[config.mk]
export PLATFORM = asap7
export DESIGN_NAME = load_store_unit_flat
export DESIGN_NICKNAME = d
export VERILOG_FILES = /design/src/rtl/lsu_pkg.sv /design/src/rtl/load_store_unit_if.sv /design/src/rtl/lsu_align.sv /design/src/rtl/load_store_unit.sv /design/src/flat_wrapper.sv
export SDC_FILE = /design/constraint.sdc
export NUM_CORES = 1
export LEC_CHECK = 0
export BUFFER_PORTS_ARGS = -buffer_cell BUFx3_ASAP7_75t_R
export CORE_MARGIN = 1
export CORE_UTILIZATION = 40
export CORNER = TC
export CTS_CLUSTER_SIZE = 28
export DETAILED_ROUTE_END_ITERATION = 12
export PLACE_DENSITY = 0.67
export SETUP_SLACK_MARGIN = 2.0
export SLEW_MARGIN = 20
export SYNTH_ARGS = -nofsm -noshare
export SYNTH_HDL_FRONTEND = slang
export SYNTH_SLANG_ARGS = --single-unit
[constraint.sdc]
# times in ps, capacitances in fF
create_clock -name clk -period 594 [get_ports clk]
set_input_delay 59.4 -clock clk [delete_from_list [all_inputs] [get_ports clk]]
set_output_delay 59.4 -clock clk [all_outputs]
set_load 1 [all_outputs]
[src/rtl/lsu_pkg.sv]
`default_nettype none
// ============================================================================
// Module      : lsu_pkg
// Description : Shared definitions for the load/store unit: RV32I funct3
//               access-size codes, FSM state encoding and byte/halfword lane
//               masks used when merging sub-word stores.
// Revision    : 1.0 - initial release
// ============================================================================
package lsu_pkg;

  // RV32I load/store funct3 codes
  localparam logic [2:0] F3_B  = 3'b000;
  localparam logic [2:0] F3_H  = 3'b001;
  localparam logic [2:0] F3_W  = 3'b010;
  localparam logic [2:0] F3_BU = 3'b100;
  localparam logic [2:0] F3_HU = 3'b101;

  typedef enum logic [2:0] {
    S_IDLE   = 3'd0,
    S_READ   = 3'd1,
    S_SETUP  = 3'd2,
    S_STROBE = 3'd3,
    S_RESP   = 3'd4
  } lsu_state_t;

  // Lane masks in lane-0 position; shifted by the lane offset when merging
  localparam logic [31:0] LANE_MASK_B = 32'h0000_00FF;
  localparam logic [31:0] LANE_MASK_H = 32'h0000_FFFF;

endpackage
`default_nettype wire

[src/rtl/load_store_unit_if.sv]
`default_nettype none
// ============================================================================
// Module      : load_store_unit_if
// Description : Request/response handshake between the core memory stage
//               (master) and the load/store unit (slave).
//   req_valid/req_ready : request handshake
//   req_we, req_funct3  : store flag and RV32I access size
//   req_addr, req_wdata : byte address and LSB-aligned store data
//   rsp_valid           : one-cycle completion pulse
//   rsp_rdata, rsp_err  : extended load data, error flag
// Revision    : 1.0 - initial release
// ============================================================================
interface load_store_unit_if;
  logic        req_valid;
  logic        req_ready;
  logic        req_we;
  logic [2:0]  req_funct3;
  logic [31:0] req_addr;
  logic [31:0] req_wdata;
  logic        rsp_valid;
  logic [31:0] rsp_rdata;
  logic        rsp_err;

  modport master (
    output req_valid, req_we, req_funct3, req_addr, req_wdata,
    input  req_ready, rsp_valid, rsp_rdata, rsp_err
  );

  modport slave (
    input  req_valid, req_we, req_funct3, req_addr, req_wdata,
    output req_ready, rsp_valid, rsp_rdata, rsp_err
  );
endinterface
`default_nettype wire

[src/rtl/lsu_align.sv]
`default_nettype none
// ============================================================================
// Module      : lsu_align
// Description : Combinational lane logic. Extracts and sign/zero-extends the
//               addressed byte or halfword of a memory word for loads, and
//               merges store data into the old word for sub-word stores.
//   addr_lo     in  2  : byte offset within the word
//   funct3      in  3  : RV32I access size
//   old_word    in  32 : word read from memory
//   store_data  in  32 : LSB-aligned store data
//   load_data   out 32 : extended load result
//   merged_word out 32 : word to write back for a store
// Revision    : 1.0 - initial release
// ============================================================================
module lsu_align
  import lsu_pkg::*;
(
  input  logic [1:0]  addr_lo,
  input  logic [2:0]  funct3,
  input  logic [31:0] old_word,
  input  logic [31:0] store_data,
  output logic [31:0] load_data,
  output logic [31:0] merged_word
);

  logic [4:0]  byte_shift;
  logic [4:0]  half_shift;
  logic [7:0]  lane_b;
  logic [15:0] lane_h;

  assign byte_shift = {addr_lo, 3'b000};
  // Halfword lane comes from addr[1] only; addr[0] is ignored here
  assign half_shift = {addr_lo[1], 4'b0000};
  assign lane_h     = addr_lo[1] ? old_word[31:16] : old_word[15:0];

  always_comb begin
    lane_b = old_word[7:0];
    case (addr_lo)
      2'd0:    lane_b = old_word[7:0];
      2'd1:    lane_b = old_word[15:8];
      2'd2:    lane_b = old_word[23:16];
      default: lane_b = old_word[31:24];
    endcase
  end

  always_comb begin
    load_data   = '0;
    merged_word = old_word;
    case (funct3)
      F3_B: begin
        load_data   = {{24{lane_b[7]}}, lane_b};
        merged_word = (old_word & ~(LANE_MASK_B << byte_shift)) |
                      ((store_data & LANE_MASK_B) << byte_shift);
      end
      F3_H: begin
        load_data   = {{16{lane_h[15]}}, lane_h};
        merged_word = (old_word & ~(LANE_MASK_H << half_shift)) |
                      ((store_data & LANE_MASK_H) << half_shift);
      end
      F3_W: begin
        load_data   = old_word;
        merged_word = store_data;
      end
      F3_BU:   load_data = {24'd0, lane_b};
      F3_HU:   load_data = {16'd0, lane_h};
      default: load_data = '0;
    endcase
  end

endmodule
`default_nettype wire

[src/rtl/load_store_unit.sv]
`default_nettype none
// ============================================================================
// Module      : load_store_unit
// Description : Multi-cycle load/store initiator for a word-addressed data
//               memory that writes on the rising edge of WE. Sub-word loads
//               are extracted/extended; sub-word stores use read-modify-write.
//               WE is a registered, glitch-free one-cycle strobe with address
//               and data set up the cycle before and held the cycle after.
//   clk, rst  : clock, synchronous active-high reset
//   lsu       : request/response handshake (slave side)
//   mem_A     : word index (addr[31:2], zero-extended)
//   mem_WD    : write word
//   mem_WE    : write strobe, straight from a flop
//   mem_RD    : combinational read word
// Options     : define LSU_MISALIGN_TRAP_EN to report misaligned halfword and
//               word accesses as errors instead of ignoring alignment bits.
// Revision    : 1.0 - initial release
// ============================================================================
module load_store_unit
  import lsu_pkg::*;
#(
  parameter int MEM_WORDS = 65536
) (
  input  logic              clk,
  input  logic              rst,
  load_store_unit_if.slave  lsu,
  output logic [31:0]       mem_A,
  output logic [31:0]       mem_WD,
  output logic              mem_WE,
  input  logic [31:0]       mem_RD
);

  localparam logic [2:0] ST_IDLE   = 3'(S_IDLE);
  localparam logic [2:0] ST_READ   = 3'(S_READ);
  localparam logic [2:0] ST_SETUP  = 3'(S_SETUP);
  localparam logic [2:0] ST_STROBE = 3'(S_STROBE);
  localparam logic [2:0] ST_RESP   = 3'(S_RESP);

  if (MEM_WORDS < 1) begin : g_mem_words_check
    $error("load_store_unit: MEM_WORDS must be at least 1");
  end

  logic [2:0]  state_q, state_d;
  logic        we_q, we_d;
  logic [2:0]  funct3_q, funct3_d;
  logic [1:0]  addr_lo_q, addr_lo_d;
  logic [31:0] wdata_q, wdata_d;
  logic [31:0] mem_a_q, mem_a_d;
  logic [31:0] mem_wd_q, mem_wd_d;
  logic        mem_we_q, mem_we_d;
  logic        rsp_valid_q, rsp_valid_d;
  logic [31:0] rsp_rdata_q, rsp_rdata_d;
  logic        rsp_err_q, rsp_err_d;

  logic        accept;
  logic        req_err;
  logic [31:0] load_data;
  logic [31:0] merged_word;

  assign lsu.req_ready = (state_q == ST_IDLE) && !rst;
  assign accept        = lsu.req_valid && lsu.req_ready;

  // Request legality, decoded from the live request at acceptance
  always_comb begin
    req_err = 1'b0;
    if (lsu.req_we) begin
      req_err = !((lsu.req_funct3 == F3_B) || (lsu.req_funct3 == F3_H) ||
                  (lsu.req_funct3 == F3_W));
    end else begin
      req_err = !((lsu.req_funct3 == F3_B)  || (lsu.req_funct3 == F3_H)  ||
                  (lsu.req_funct3 == F3_W)  || (lsu.req_funct3 == F3_BU) ||
                  (lsu.req_funct3 == F3_HU));
    end
`ifdef LSU_MISALIGN_TRAP_EN
    if (((lsu.req_funct3 == F3_H) || (lsu.req_funct3 == F3_HU)) && lsu.req_addr[0])
      req_err = 1'b1;
    if ((lsu.req_funct3 == F3_W) && (lsu.req_addr[1:0] != 2'b00))
      req_err = 1'b1;
`endif
  end

  lsu_align u_align (
    .addr_lo     (addr_lo_q),
    .funct3      (funct3_q),
    .old_word    (mem_RD),
    .store_data  (wdata_q),
    .load_data   (load_data),
    .merged_word (merged_word)
  );

  always_comb begin
    state_d     = state_q;
    we_d        = we_q;
    funct3_d    = funct3_q;
    addr_lo_d   = addr_lo_q;
    wdata_d     = wdata_q;
    mem_a_d     = mem_a_q;
    mem_wd_d    = mem_wd_q;
    // Response and strobe are single-cycle: cleared unless set below
    mem_we_d    = 1'b0;
    rsp_valid_d = 1'b0;
    rsp_rdata_d = '0;
    rsp_err_d   = 1'b0;

    case (state_q)
      ST_IDLE: begin
        if (accept) begin
          we_d      = lsu.req_we;
          funct3_d  = lsu.req_funct3;
          addr_lo_d = lsu.req_addr[1:0];
          wdata_d   = lsu.req_wdata;
          if (req_err) begin
            // Error path leaves the memory bus untouched
            rsp_valid_d = 1'b1;
            rsp_err_d   = 1'b1;
            state_d     = ST_RESP;
          end else begin
            mem_a_d = {2'b00, lsu.req_addr[31:2]};
            if (lsu.req_we && (lsu.req_funct3 == F3_W)) begin
              mem_wd_d = lsu.req_wdata;
              state_d  = ST_SETUP;
            end else begin
              state_d  = ST_READ;
            end
          end
        end
      end
      ST_READ: begin
        if (we_q) begin
          mem_wd_d = merged_word;
          state_d  = ST_SETUP;
        end else begin
          rsp_valid_d = 1'b1;
          rsp_rdata_d = load_data;
          state_d     = ST_RESP;
        end
      end
      ST_SETUP: begin
        // Address and data have been stable for a full cycle; raise WE
        mem_we_d = 1'b1;
        state_d  = ST_STROBE;
      end
      ST_STROBE: begin
        rsp_valid_d = 1'b1;
        state_d     = ST_RESP;
      end
      ST_RESP: begin
        // mem_A/mem_WD keep their values for hold time after the WE fall
        state_d = ST_IDLE;
      end
      default: state_d = ST_IDLE;
    endcase
  end

  always_ff @(posedge clk) begin
    if (rst) begin
      state_q     <= ST_IDLE;
      we_q        <= 1'b0;
      funct3_q    <= '0;
      addr_lo_q   <= '0;
      wdata_q     <= '0;
      mem_a_q     <= '0;
      mem_wd_q    <= '0;
      mem_we_q    <= 1'b0;
      rsp_valid_q <= 1'b0;
      rsp_rdata_q <= '0;
      rsp_err_q   <= 1'b0;
    end else begin
      state_q     <= state_d;
      we_q        <= we_d;
      funct3_q    <= funct3_d;
      addr_lo_q   <= addr_lo_d;
      wdata_q     <= wdata_d;
      mem_a_q     <= mem_a_d;
      mem_wd_q    <= mem_wd_d;
      mem_we_q    <= mem_we_d;
      rsp_valid_q <= rsp_valid_d;
      rsp_rdata_q <= rsp_rdata_d;
      rsp_err_q   <= rsp_err_d;
    end
  end

  assign mem_A         = mem_a_q;
  assign mem_WD        = mem_wd_q;
  assign mem_WE        = mem_we_q;
  assign lsu.rsp_valid = rsp_valid_q;
  assign lsu.rsp_rdata = rsp_rdata_q;
  assign lsu.rsp_err   = rsp_err_q;

endmodule
`default_nettype wire

[src/flat_wrapper.sv]
// flat-port wrapper written by rule: the top's interface ports become plain ports
module load_store_unit_flat import lsu_pkg::*;
#(
  parameter int MEM_WORDS = 65536
)
  (clk, rst, mem_A, mem_WD, mem_WE, mem_RD, lsu_req_valid, lsu_req_we, lsu_req_funct3, lsu_req_addr, lsu_req_wdata, lsu_req_ready, lsu_rsp_valid, lsu_rsp_rdata, lsu_rsp_err);
  load_store_unit_if lsu_i ();
  input  logic clk;
  input  logic rst;
  output logic [31:0] mem_A;
  output logic [31:0] mem_WD;
  output logic mem_WE;
  input  logic [31:0] mem_RD;
  input wire logic [$bits(lsu_i.req_valid)-1:0] lsu_req_valid;
  input wire logic [$bits(lsu_i.req_we)-1:0] lsu_req_we;
  input wire logic [$bits(lsu_i.req_funct3)-1:0] lsu_req_funct3;
  input wire logic [$bits(lsu_i.req_addr)-1:0] lsu_req_addr;
  input wire logic [$bits(lsu_i.req_wdata)-1:0] lsu_req_wdata;
  output wire logic [$bits(lsu_i.req_ready)-1:0] lsu_req_ready;
  output wire logic [$bits(lsu_i.rsp_valid)-1:0] lsu_rsp_valid;
  output wire logic [$bits(lsu_i.rsp_rdata)-1:0] lsu_rsp_rdata;
  output wire logic [$bits(lsu_i.rsp_err)-1:0] lsu_rsp_err;
  assign lsu_i.req_valid = lsu_req_valid;
  assign lsu_i.req_we = lsu_req_we;
  assign lsu_i.req_funct3 = lsu_req_funct3;
  assign lsu_i.req_addr = lsu_req_addr;
  assign lsu_i.req_wdata = lsu_req_wdata;
  assign lsu_req_ready = lsu_i.req_ready;
  assign lsu_rsp_valid = lsu_i.rsp_valid;
  assign lsu_rsp_rdata = lsu_i.rsp_rdata;
  assign lsu_rsp_err = lsu_i.rsp_err;
  load_store_unit #(.MEM_WORDS(MEM_WORDS)) u_core (.clk(clk), .rst(rst), .lsu(lsu_i), .mem_A(mem_A), .mem_WD(mem_WD), .mem_WE(mem_WE), .mem_RD(mem_RD));
endmodule
==> Yosys cells after proc, flatten, opt, wreduce, memory -nomap -nowiden <==
Index checks and enable logic that the tools add are counted.
{ "totals": {"reg_bits": 138, "in_bits": 103, "out_inout_bits": 100, "wordCells": 81} }
{ "classes": {"n_eq_ne": 17, "shift": 4, "muxes": 20, "bitwise": 9, "reduce_logical": 20} }
{ "ops": {"columns": ["operator", "n"], "rows": [
  ["case mux 32 bit (5 select lines)", 1],
  ["2-to-1 mux 32 bit", 4],
  ["case mux 32 bit (3 select lines)", 1],
  ["bitwise AND 32 bit", 2],
  ["inverter 32 bit", 2],
  ["OR 32 bit", 2],
  ["case mux 32 bit (2 select lines)", 1],
  ["<< shifter 16 x 5 -> 32 bit", 1],
  ["<< shifter 16 x 5 -> 32 bit, first input constant", 1],
  ["<< shifter 8 x 5 -> 32 bit", 1],
  ["<< shifter 8 x 5 -> 32 bit, first input constant", 1],
  ["case mux 8 bit (3 select lines)", 1],
  ["2-to-1 mux 16 bit", 1],
  ["== test 3 x 2 -> 1 bit, second input constant", 4],
  ["== test 3 bit, second input constant", 4],
  ["case mux 3 bit (4 select lines)", 1],
  ["== test 3 x 1 -> 1 bit, second input constant", 3],
  ["zero test 3 bit", 3],
  ["2-to-1 mux 3 bit", 3],
  ["2-to-1 mux 1 bit", 5],
  ["AND reduction 5 bit", 1],
  ["logical OR 1 bit", 4],
  ["inequality test 2 x 1 -> 1 bit, second input constant", 2],
  ["inequality test 2 bit, second input constant", 2],
  ["other kinds (13)", 19]
]} }

==> Logic depth before layout (Yosys ltp) <==
Gate-level depths: netlist (run 1).
{ "logic_depth": {"word_depth": 10, "mapped_depth": 9, "mapped_depth_nobuf": 5} }

==> Hierarchy <==
Synthesis (run 1) repeated with hierarchy kept, for this count alone.
{ "hier_totals": {"hier_cells": 905, "area_unflattened_um2": 109.583} }
{ "by_module_without_submodules": {"columns": ["mod", "n_inst", "cells_each", "area_per_inst_um2", "seq_area_each_um2"], "rows": [
  ["load_store_unit", 1, 690, 86.197, 40.241],
  ["lsu_align", 1, 215, 23.386, 0.000]
]} }

==> Least setup slack after synthesis (run 1) <==
OpenSTA, ideal clock, no wires.
{ "synth_path": {"kind": "input -> register", "startpoint": "input rst", "endpoint": "register u_core.mem_a_q[0] (netlist: u_core.mem_A[0])", "setup_time_ps": 20.1, "arrival_time_ps": 267.5, "t_required_ps": 573.9, "setup_slack_ps": 306.4, "stages": 8, "cell_sequence": "BUFx2 OR4x1 BUFx3 OR2x2 BUFx2 BUFx3 NAND2x1 OA211x2"} }
{ "synth_via": {"elab_chain_len": 4} }
{ "synth_lines": {"columns": ["item", "line", "source"], "rows": [
  ["start: declaration", "flat_wrapper.sv:9", "input logic rst;"],
  ["zero test 1 bit", "load_store_unit.sv:60", "assign lsu.req_ready = (state_q == ST_IDLE) && !rst;"],
  ["logical AND 1 bit", "load_store_unit.sv:60", null],
  ["logical AND 1 bit", "load_store_unit.sv:61", "assign accept = lsu.req_valid && lsu.req_ready;"],
  ["AND reduction 3 bit (no line)", null, null],
  ["end signal: assignment", "load_store_unit.sv:174", "mem_a_q <= mem_a_d;"],
  ["end: declaration", "load_store_unit.sv:48", "logic [31:0] mem_a_q, mem_a_d;"]
]} }
Several ways; a longest one is shown, not always the timed one.
A chain may end at the register's enable or synchronous reset.

==> Worst setup path after layout (run 1) <==
{ "layout_path": {"startpoint": "register u_core.funct3_q[0]", "endpoint": "register u_core.rsp_rdata_q[13] (netlist: u_core.lsu.rsp_rdata[13])"} }
{ "layout_via": {"elab_chain_len": 2, "word_cells_on_any_way": 6, "cone_classes": "eq/ne: 4; mux: 1; reduce/logical: 1"} }
{ "layout_lines": {"columns": ["item", "line", "source"], "rows": [
  ["start: declaration", "load_store_unit.sv:45", "logic [2:0] funct3_q, funct3_d;"],
  ["start signal: assignment", "load_store_unit.sv:171", "funct3_q <= funct3_d;"],
  ["== test 3 bit, or another cell as far along", "lsu_align.sv:49", "case (funct3)"],
  ["case mux 32 bit (5 select lines) (*)", "lsu_align.sv:49", null],
  ["end signal: assignment", "load_store_unit.sv:178", "rsp_rdata_q <= rsp_rdata_d;"],
  ["end: declaration", "load_store_unit.sv:52", "logic [31:0] rsp_rdata_q, rsp_rdata_d;"]
]} }
Every way passes the cells marked *; elsewhere a longest branch is shown, timed or not.

==> impl_metrics.py, run 1 <==
metrics = {
    "synthesis": {
        "ys_types": 34,
        "synth_seq_cells": 138,
        "synth.top_cell.area_share": 0.3860,
        "netlist_area_um2": 104.3,
        "synth_area_leader_cell": "DFFHQNx1",
        "syn_area_per_cell_um2": 0.1224,
        "synthCells": 852,
        "netlist_top_cells_area": "DFFHQNx1 39%, INVx1 6.0%, OA21x2 6.0%",
        "synth_ff_type": "DFFHQNx1",
        "synth_seq_area_share": 0.3860,
        "synthArstFlopShare": 0,
        "yosysWarnings": 1,
    },
    "floorplan": {
        "io_pins": 203,
        "die_area_um2": 329.2,
        "rows": 59,
        "die_h_um": 18.14,
        "die_w_um": 18.14,
        "start_util": 0.4067,
        "core_area_um2": 256.3,
    },
    "route": {
        "route.m3.wl_um": 1203,
        "first_iter_violations": 242,
        "m4_length_um": 390,
        "drt-m2-wl_um": 1036,
        "viasPerCell": 7.120,
        "drc": 0,
        "routedWlPerCell_um": 2.304,
        "postRouteAntennaNets": 0,
        "vias": 8508,
        "dr.pass1.iters": 4,
        "wirelength_um": 2753,
    },
    "pwr": {
        "p_seq_frac": 0.399,
        "clock_power_share": 0.377,
        "total_power_mw": 0.7930,
        "p_switching_mw": 0.2249,
        "p_leak_nw": 129.2,
        "power_density_mw_per_mm2": 6056,
        "sw_frac_of_total": 0.2836,
        "p_comb_frac": 0.224,
        "internal_power_mw": 0.5680,
        "irDropWorstVdd_v": 0.002191,
    },
    "cells_and_area": {
        "drive_above_1_share": 0.4605,
        "nets": 1168,
        "n_fill_cell": 1344,
        "multi_input_area_um2": 52.11,
        "layout-area-overhead-vs-synth_pct": 25.60,
        "fin_cells": 1195,
        "antenna_cells": 0,
        "seqCellArea_um2": 40.24,
    },
    "setup_path": {
        "critPathMaxFanout": 24,
        "worst_r2r_path_depth": 6,
        "criticalPathCategory": "reg2reg",
        "startpoint_type": "flip-flop",
        "r2r_start": "u_core.funct3_q[0]",
        "end_kind": "flip-flop",
        "critPathLaunch": "u_core.funct3_q[0]",
        "worstPathRequired_ps": 671,
        "crit_arrival_ps": 503,
    },
    "sta": {
        "clock_skew_ps": 5.163,
        "final-setup-viol-count": 0,
        "hold_viol": 0,
        "min_period_ps": 426.4,
        "drv_slew": 0,
        "maxSlewHeadroom": 0.2786,
        "timing_worst_slew_pin_value_ps": 230.8,
        "final_min_period_over_clock_period": 0.7179,
        "setup_tns_ps": 0,
        "rsz0062_at_grt": "false",
        "fmax_mhz": 2345,
    },
    "global_route": {
        "track_usage": 0.1001,
        "grt_max_degree": 61,
        "grt-ovfl-total": 0,
        "first_global_vias": 7630,
        "grt_first_pass_wirelength_um": 4124,
    },
    "placement": {
        "port_buffers": 200,
        "post-dp-hpwl_um": 2034,
        "post-place-cells": 1108,
        "routabilityCongestion": 0.5795,
    },
    "clock_tree": {
        "root_buffer": "BUFx4",
        "clock_path_buffers": 2,
        "clk_latency_ps": 85,
        "clk_pin_slew_worst_paths_ps": 17,
        "numCtsBuffers": 17,
        "cts.sinks": 138,
        "htreeDepth": 4,
        "post-cts-setup-buffers": 0,
        "cts_tree": "done",
        "ctsResizeCount": 0,
    },
    "min_path": {
        "holdPathStages": 2,
        "hp-start": "lsu_req_addr[2]",
        "hold_class": "in2reg",
    },
    "flow_run": {
        "cap_violations": 0,
    },
    "run_status": {
        "outcome": "complete, no violations",
    },
}
final timing paths:
| path | endpoint | slack (ps) |
|---|---|---|
| max reg2reg | u_core.lsu.rsp_rdata[13] | 168 |
| max | u_core.lsu.rsp_rdata[13] | 168 |
| min reg2reg | u_core.mem_WD[2] | 64 |
| min | u_core.mem_A[0] | 4 |
per-stage QoR:
step,setup slack [ps],instance area [µm²],util,hold WS (ps)
after floorplan,306.4,104.3,-,64.63
after global placement,184.1,120.4,0.4697,63.43
after detailed placement,181.7,120.4,0.4697,64.00
after CTS,176.9,129.0,0.5032,0.5630
after global routing,154.5,131.0,0.5109,0.05208
final,167.6,131.0,0.5109,4.425
registers in the layout (all words and copies together) (netlist names):
register	count
u_core.addr_lo_q	2
u_core.funct3_q	3
u_core.lsu.rsp_err	1
u_core.lsu.rsp_rdata	32
u_core.lsu.rsp_valid	1
u_core.mem_A	30
u_core.mem_WD	32
u_core.mem_WE	1
u_core.state_q	3
u_core.wdata_q	32
u_core.we_q	1
logic make-up after synthesis:
group,count (synthesis),share of synthesized area
DFF,138,0.3860
other,1,0.0004195
AOI/OAI and AO/OA,251,0.2811
and+or+nand+nor,247,0.2187
buffers and inverters,215,0.1138
worst max-delay path, cell delays in order (launching register included):
cell      delay [ps]
DFFHQNx1         111
NAND2x1           66
NOR2x1            64
BUFx3             55
AO21x1            47
AO32x1            39
OA21x2            24
cell usage in the layout (no fill, tap or decap), types with 4 or more instances in the layout:
master,netlist,routed
BUFx3,9,208
INVx1,143,142
DFFHQNx1,138,138
OA21x2,61,61
AO21x1,59,59
AND3x1,54,54
AND2x2,52,52
BUFx2,57,52
NAND2x1,43,43
AO32x1,39,39
OA211x2,35,35
OR2x2,32,32
OR4x1,22,22
AO221x1,20,20
BUFx10,0,16
OR3x1,12,12
AND4x1,11,11
NOR2x1,10,10
OAI21x1,9,9
NOR3x1,7,7
INVx3,0,7
AOI211x1,6,6
AO211x2,6,6
AO31x2,6,6
AO222x2,4,4
layer usage:
metal	up-vias	GRT usage	share of wire
M7	-	0	0
M6	0	0	0
M5	0	0.03300	0.044
M4	141	0.04092	0.14
M3	677	0.1792	0.44
M2	4336	0.2409	0.38
M1	3354	-	-
cells in the mapped netlist (2+ instances only):
cell and number:
BUFx3 9, OR2x2 32, OA21x2 61, AND4x1 11
AO211x2 6, AND3x1 54, NAND2x1 43, NOR3x1 7
DFFHQNx1 138, AO31x2 6, BUFx2 57, AOI211x1 6
OAI21x1 9, AO22x1 3, OA211x2 35, AOI21x1 2
OR3x1 12, AND2x2 52, OR4x1 22, AO221x1 20
AO32x1 39, AO222x2 4, INVx1 143, NOR2x1 10
AO21x1 59, BUFx4f 4
final cells by class:
type,count,share of cell area
well taps,118,0.02627
inverters,144,0.04832
flip-flops and latches,138,0.3073
repair buffers,264,0.1750
tie cells,2,0.0006680
multi-input cells,498,0.3979
clock buffers,20,0.03574
clock inverters,11,0.008795
what timing repair did:
action	in CTS	in global routing
hold endpoints to repair	38	14
hold buffers	38	14
endpoints found under the setup margin	0	0
power by group through the flow:
stage	Sequential, mW	Clock (mW)	Combinational (mW)
2_1_floorplan	0.319	0	0.135
3_3_place_gp	0.325	0	0.168
3_5_place_dp	0.325	0	0.169
4_1_cts	0.316	0.301	0.174
5_1_grt	0.317	0.309	0.186
6_report	0.316	0.299	0.178
Power figures use the tool's default switching activity.
==> run 2, diff against run 1 <==
Settings changed: PLACE_DENSITY 0.67 to 0.69.
Clock period 594 ps to 370 ps, I/O delays scaled along.
==> impl_metrics.py, run 2 (synthesis gave the netlist of run 1 again) <==
metrics = {
    "route": {
        "drt-m2-wl_um": 1065,
        "routedWlPerCell_um": 2.207,
        "route.m3.wl_um": 1344,
        "dr.pass1.iters": 4,
        "viasPerCell": 6.956,
        "first_iter_violations": 272,
        "postRouteAntennaNets": 0,
        "drc": 0,
        "m4_length_um": 391,
        "vias": 9223,
        "wirelength_um": 2926,
    },
    "pwr": {
        "p_seq_frac": 0.391,
        "power_density_mw_per_mm2": 9066,
        "irDropWorstVdd_v": 0.003520,
        "p_leak_nw": 137.1,
        "internal_power_mw": 0.8759,
        "p_comb_frac": 0.250,
        "sw_frac_of_total": 0.3143,
        "p_switching_mw": 0.4015,
        "clock_power_share": 0.358,
    },
    "sta": {
        "fmax_mhz": 3013,
        "rsz0062_at_grt": "false",
        "setup_tns_ps": 0,
        "final_min_period_over_clock_period": 0.8971,
        "timing_worst_slew_pin_value_ps": 133.8,
        "min_period_ps": 331.9,
        "clock_skew_ps": 6.020,
        "maxSlewHeadroom": 0.5817,
        "drv_slew": 0,
        "final-setup-viol-count": 0,
        "hold_viol": 0,
    },
    "setup_path": {
        "r2r_end": "u_core.lsu.rsp_rdata[2]",
        "critPathLaunch": "u_core.funct3_q[0]",
        "worst_r2r_path_depth": 7,
        "crit_arrival_ps": 417,
        "r2r_start": "u_core.funct3_q[0]",
        "criticalPathCategory": "reg2reg",
        "end_kind": "flip-flop",
        "critPathMaxFanout": 21,
        "rrSetupSlack_ps": 38,
        "worstPathRequired_ps": 455,
        "startpoint_type": "flip-flop",
    },
    "clock_tree": {
        "clock_path_buffers": 2,
        "post-cts-setup-buffers": 0,
        "numCtsBuffers": 17,
        "htreeDepth": 4,
        "ctsResizeCount": 0,
        "cts.sinks": 138,
        "postCtsHoldBufs": 170,
        "clk_pin_slew_worst_paths_ps": 18,
        "root_buffer": "BUFx4",
        "clk_latency_ps": 86,
        "cts_tree": "done",
    },
    "min_path": {
        "hold_class": "in2reg",
        "holdPathStages": 3,
        "hp-start": "rst",
        "hold_end": "u_core.mem_WE",
    },
    "floorplan": {
        "die_h_um": 18.14,
        "io_pins": 203,
        "core_area_um2": 256.3,
        "die_area_um2": 329.2,
        "start_util": 0.4067,
        "die_w_um": 18.14,
        "rows": 59,
    },
    "global_route": {
        "grt-ovfl-total": 0,
        "first_global_vias": 8558,
        "track_usage": 0.1070,
        "grt_first_pass_wirelength_um": 4434,
        "grt_max_degree": 61,
    },
    "run_status": {
        "outcome": "complete, no violations",
    },
    "cells_and_area": {
        "layout-area-overhead-vs-synth_pct": 35.16,
        "layout_common_cells": "220 x BUFx3, 171 x BUFx2, 142 x INVx1, 138 x DFFHQNx1, 61 x OA21x2",
        "final_core_utilization": 0.5497,
        "layout_commonest_cell": "BUFx3",
        "drive_above_1_share": 0.5190,
        "antenna_cells": 0,
        "nets": 1298,
    },
    "placement": {
        "post-dp-hpwl_um": 2096,
        "routabilityCongestion": 0.5858,
        "port_buffers": 200,
    },
    "flow_run": {
        "cap_violations": 0,
    },
}
run 2: cell count changes in the layout (fill, tap and decap cells not counted), sizes merged:
cell | before | now
INV | 154 | 152
CKINVDC | 1 | 6
BUF | 284 | 412
run 2: power groups by stage:
stage | combinational, mW | sequential [mW] | clock (mW)
after floorplan | 0.216 | 0.511 | 0
after global placement | 0.284 | 0.515 | 0
after detailed placement | 0.284 | 0.515 | 0
after CTS | 0.317 | 0.500 | 0.459
after global routing | 0.333 | 0.500 | 0.477
final | 0.320 | 0.500 | 0.458
run 2: routing by layer:
metal,share of wire,track usage
M7,0,0
M2,0.36,0.2475
M4,0.13,0.04140
M3,0.46,0.2047
M6,0,0
M5,0.042,0.03151
run 2: area by class of cell:
type,instances,area [µm²]
fill,1324,115.4
tie,2,0.08748
inverter,144,6.328
clock inverter,14,2.989
multi-input combinational,498,52.11
sequential,138,40.24
clock buffer,18,3.572
tap,118,3.441
timing repair buffer,394,32.15
run 2: critical path, stage by stage, from the launching register on:
cell and delay, ps:
DFFHQNx1 61, NAND2x1 38, NOR2x1 68, BUFx6f 47, AO21x1 31, AO222x2 41, BUFx2 20, AND2x2 18
run 2: worst max path at each step:
stage,endpoint
after floorplan,u_core.mem_A[0]
after global placement,u_core.lsu.rsp_rdata[0]
after detailed placement,u_core.lsu.rsp_rdata[0]
after CTS,u_core.lsu.rsp_rdata[2]
after global routing,u_core.lsu.rsp_rdata[2]
final,u_core.lsu.rsp_rdata[2]
run 2: through the flow:
| step | std cells | area (µm²) | setup WS [ps] | power (mW) | hold WS, ps |
|---|---|---|---|---|---|
| floorplan | 853 | 104.3 | 83.04 | 0.7276 | 45.20 |
| global route | 1326 | 140.9 | 27.91 | 1.310 | 0.4662 |
| global placement | 1123 | 121.9 | 66.97 | 0.7991 | 61.58 |
| finish | 1326 | 140.9 | 38.09 | 1.278 | 2.381 |
| detailed placement | 1123 | 121.9 | 62.39 | 0.7996 | 61.93 |
| CTS | 1325 | 140.8 | 43.25 | 1.276 | 1.006 |
==> run 3, diff against run 2 <==
Settings changed: CTS_BUF_LIST set to BUFx8_ASAP7_75t_R BUFx16f_ASAP7_75t_R.
==> impl_metrics.py, run 3 (synthesis gave the netlist of run 1 again) <==
metrics = {
    "run_status": {
        "outcome": "complete, no violations",
    },
    "pwr": {
        "p_seq_frac": 0.360,
        "sw_frac_of_total": 0.3018,
        "clock_power_share": 0.420,
        "irDropWorstVdd_v": 0.005028,
        "p_comb_frac": 0.220,
        "internal_power_mw": 0.9750,
        "p_leak_nw": 135.7,
        "total_power_mw": 1.397,
        "p_switching_mw": 0.4216,
        "power_density_mw_per_mm2": 10130,
    },
    "floorplan": {
        "start_util": 0.4067,
        "io_pins": 203,
        "rows": 59,
        "die_h_um": 18.14,
        "die_w_um": 18.14,
        "core_area_um2": 256.3,
        "die_area_um2": 329.2,
    },
    "route": {
        "routedWlPerCell_um": 2.281,
        "route.m3.wl_um": 1313,
        "drt-m2-wl_um": 1059,
        "m4_length_um": 381,
        "dr.pass1.iters": 4,
        "first_iter_violations": 242,
        "viasPerCell": 7.063,
        "wirelength_um": 2874,
        "top_layer": "M5",
        "postRouteAntennaNets": 0,
        "vias": 8899,
        "drc": 0,
    },
    "setup_path": {
        "r2r_start": "u_core.funct3_q[0]",
        "worstPathRequired_ps": 440,
        "worst_r2r_path_depth": 6,
        "crit_arrival_ps": 392,
        "rrSetupSlack_ps": 48,
        "end_kind": "flip-flop",
        "critPathMaxFanout": 21,
        "startpoint_type": "flip-flop",
        "criticalPathCategory": "reg2reg",
        "r2r_end": "u_core.lsu.rsp_rdata[0]",
    },
    "min_path": {
        "holdPathStages": 3,
        "hold_end": "u_core.funct3_q[2]",
        "hold_class": "in2reg",
        "hp-start": "lsu_req_funct3[2]",
    },
    "global_route": {
        "track_usage": 0.1045,
        "first_global_vias": 8228,
        "grt-ovfl-total": 0,
        "grt_first_pass_wirelength_um": 4318,
        "grt_max_degree": 61,
    },
    "clock_tree": {
        "root_buffer": "BUFx8",
        "cts_tree": "done",
        "clk_latency_ps": 80,
        "post-cts-setup-buffers": 0,
        "cts.sinks": 138,
        "htreeDepth": 4,
        "numCtsBuffers": 17,
        "clock_path_buffers": 2,
        "ctsResizeCount": 0,
        "postCtsHoldBufs": 100,
        "clk_pin_slew_worst_paths_ps": 15,
    },
    "sta": {
        "hold_viol": 0,
        "maxSlewHeadroom": 0.5827,
        "timing_worst_slew_pin_value_ps": 133.5,
        "rsz0062_at_grt": "false",
        "fmax_mhz": 3104,
        "final-setup-viol-count": 0,
        "drv_slew": 0,
        "clock_skew_ps": 7.121,
        "final_min_period_over_clock_period": 0.8707,
        "finalWorstSetupSlack_ps": 47.82,
        "setup_tns_ps": 0,
        "min_period_ps": 322.2,
    },
    "cells_and_area": {
        "drive_above_1_share": 0.4912,
        "layout-area-overhead-vs-synth_pct": 32.26,
        "antenna_cells": 0,
        "nets": 1232,
        "layout_commonest_cell": "BUFx3",
        "fin_area_um2": 137.9,
        "layout_common_cells": "220 x BUFx3, 142 x INVx1, 138 x DFFHQNx1, 105 x BUFx2, 61 x OA21x2",
    },
    "placement": {
        "routabilityCongestion": 0.5858,
        "placed_area_um2": 121.9,
        "post-place-ws_ps": 62.39,
        "port_buffers": 200,
        "post-dp-hpwl_um": 2096,
    },
    "flow_run": {
        "cap_violations": 0,
    },
}
-- run 3: worst max path at each step --
stage | slack [ps] | end | cells past startpoint | start
5_1_grt | 39 | u_core.lsu.rsp_rdata[1] | 6 | u_core.funct3_q[0]
6_report | 48 | u_core.lsu.rsp_rdata[0] | 6 | u_core.funct3_q[0]
4_1_cts | 54 | u_core.lsu.rsp_rdata[0] | 6 | u_core.funct3_q[0]
3_3_place_gp | 67 | u_core.lsu.rsp_rdata[0] | 6 | u_core.funct3_q[0]
3_5_place_dp | 62 | u_core.lsu.rsp_rdata[0] | 6 | u_core.funct3_q[0]
2_1_floorplan | 83 | u_core.mem_A[0] | 8 | u_core.state_q[0]
-- run 3: metrics by stage --
stage	std cells	hold slack, ps	utilization
global placement	1123	61.58	0.4755
floorplan	853	45.20	-
detailed placement	1123	61.93	0.4755
finish	1260	2.845	0.5379
global route	1260	0.04852	0.5379
CTS	1255	0.03814	0.5365
-- run 3: routing by layer --
metal  vias to the layer above  GRT usage
M1                        3483          -
M2                        4625     0.2461
M3                         659     0.1961
M4                         132    0.04020
M5                           0    0.03151
M6                           0          0
M7                           -          0
-- run 3: critical path, stage by stage (launching register included) --
cell,delay (ps)
DFFHQNx1,60
NAND2x1,38
NOR2x1,70
BUFx6f,47
AO21x1,31
AO222x2,41
AND2x2,20
-- run 3: area by class of cell --
| class | instances | area [µm²] |
|---|---|---|
| clock buffer | 17 | 5.307 |
| clock inverter | 15 | 3.047 |
| fill | 1294 | 118.4 |
| inverter | 144 | 6.328 |
| multi-input combinational | 498 | 52.11 |
| sequential | 138 | 40.24 |
| tap | 118 | 3.441 |
| tie | 2 | 0.08748 |
| timing repair buffer | 328 | 27.34 |
-- run 3: power groups by stage --
stage / sequential [mW] / clock, mW / combinational [mW]
final: 0.503 / 0.587 / 0.307
after CTS: 0.503 / 0.589 / 0.304
after global routing: 0.503 / 0.608 / 0.320
after global placement: 0.515 / 0 / 0.284
after detailed placement: 0.515 / 0 / 0.284
after floorplan: 0.511 / 0 / 0.216
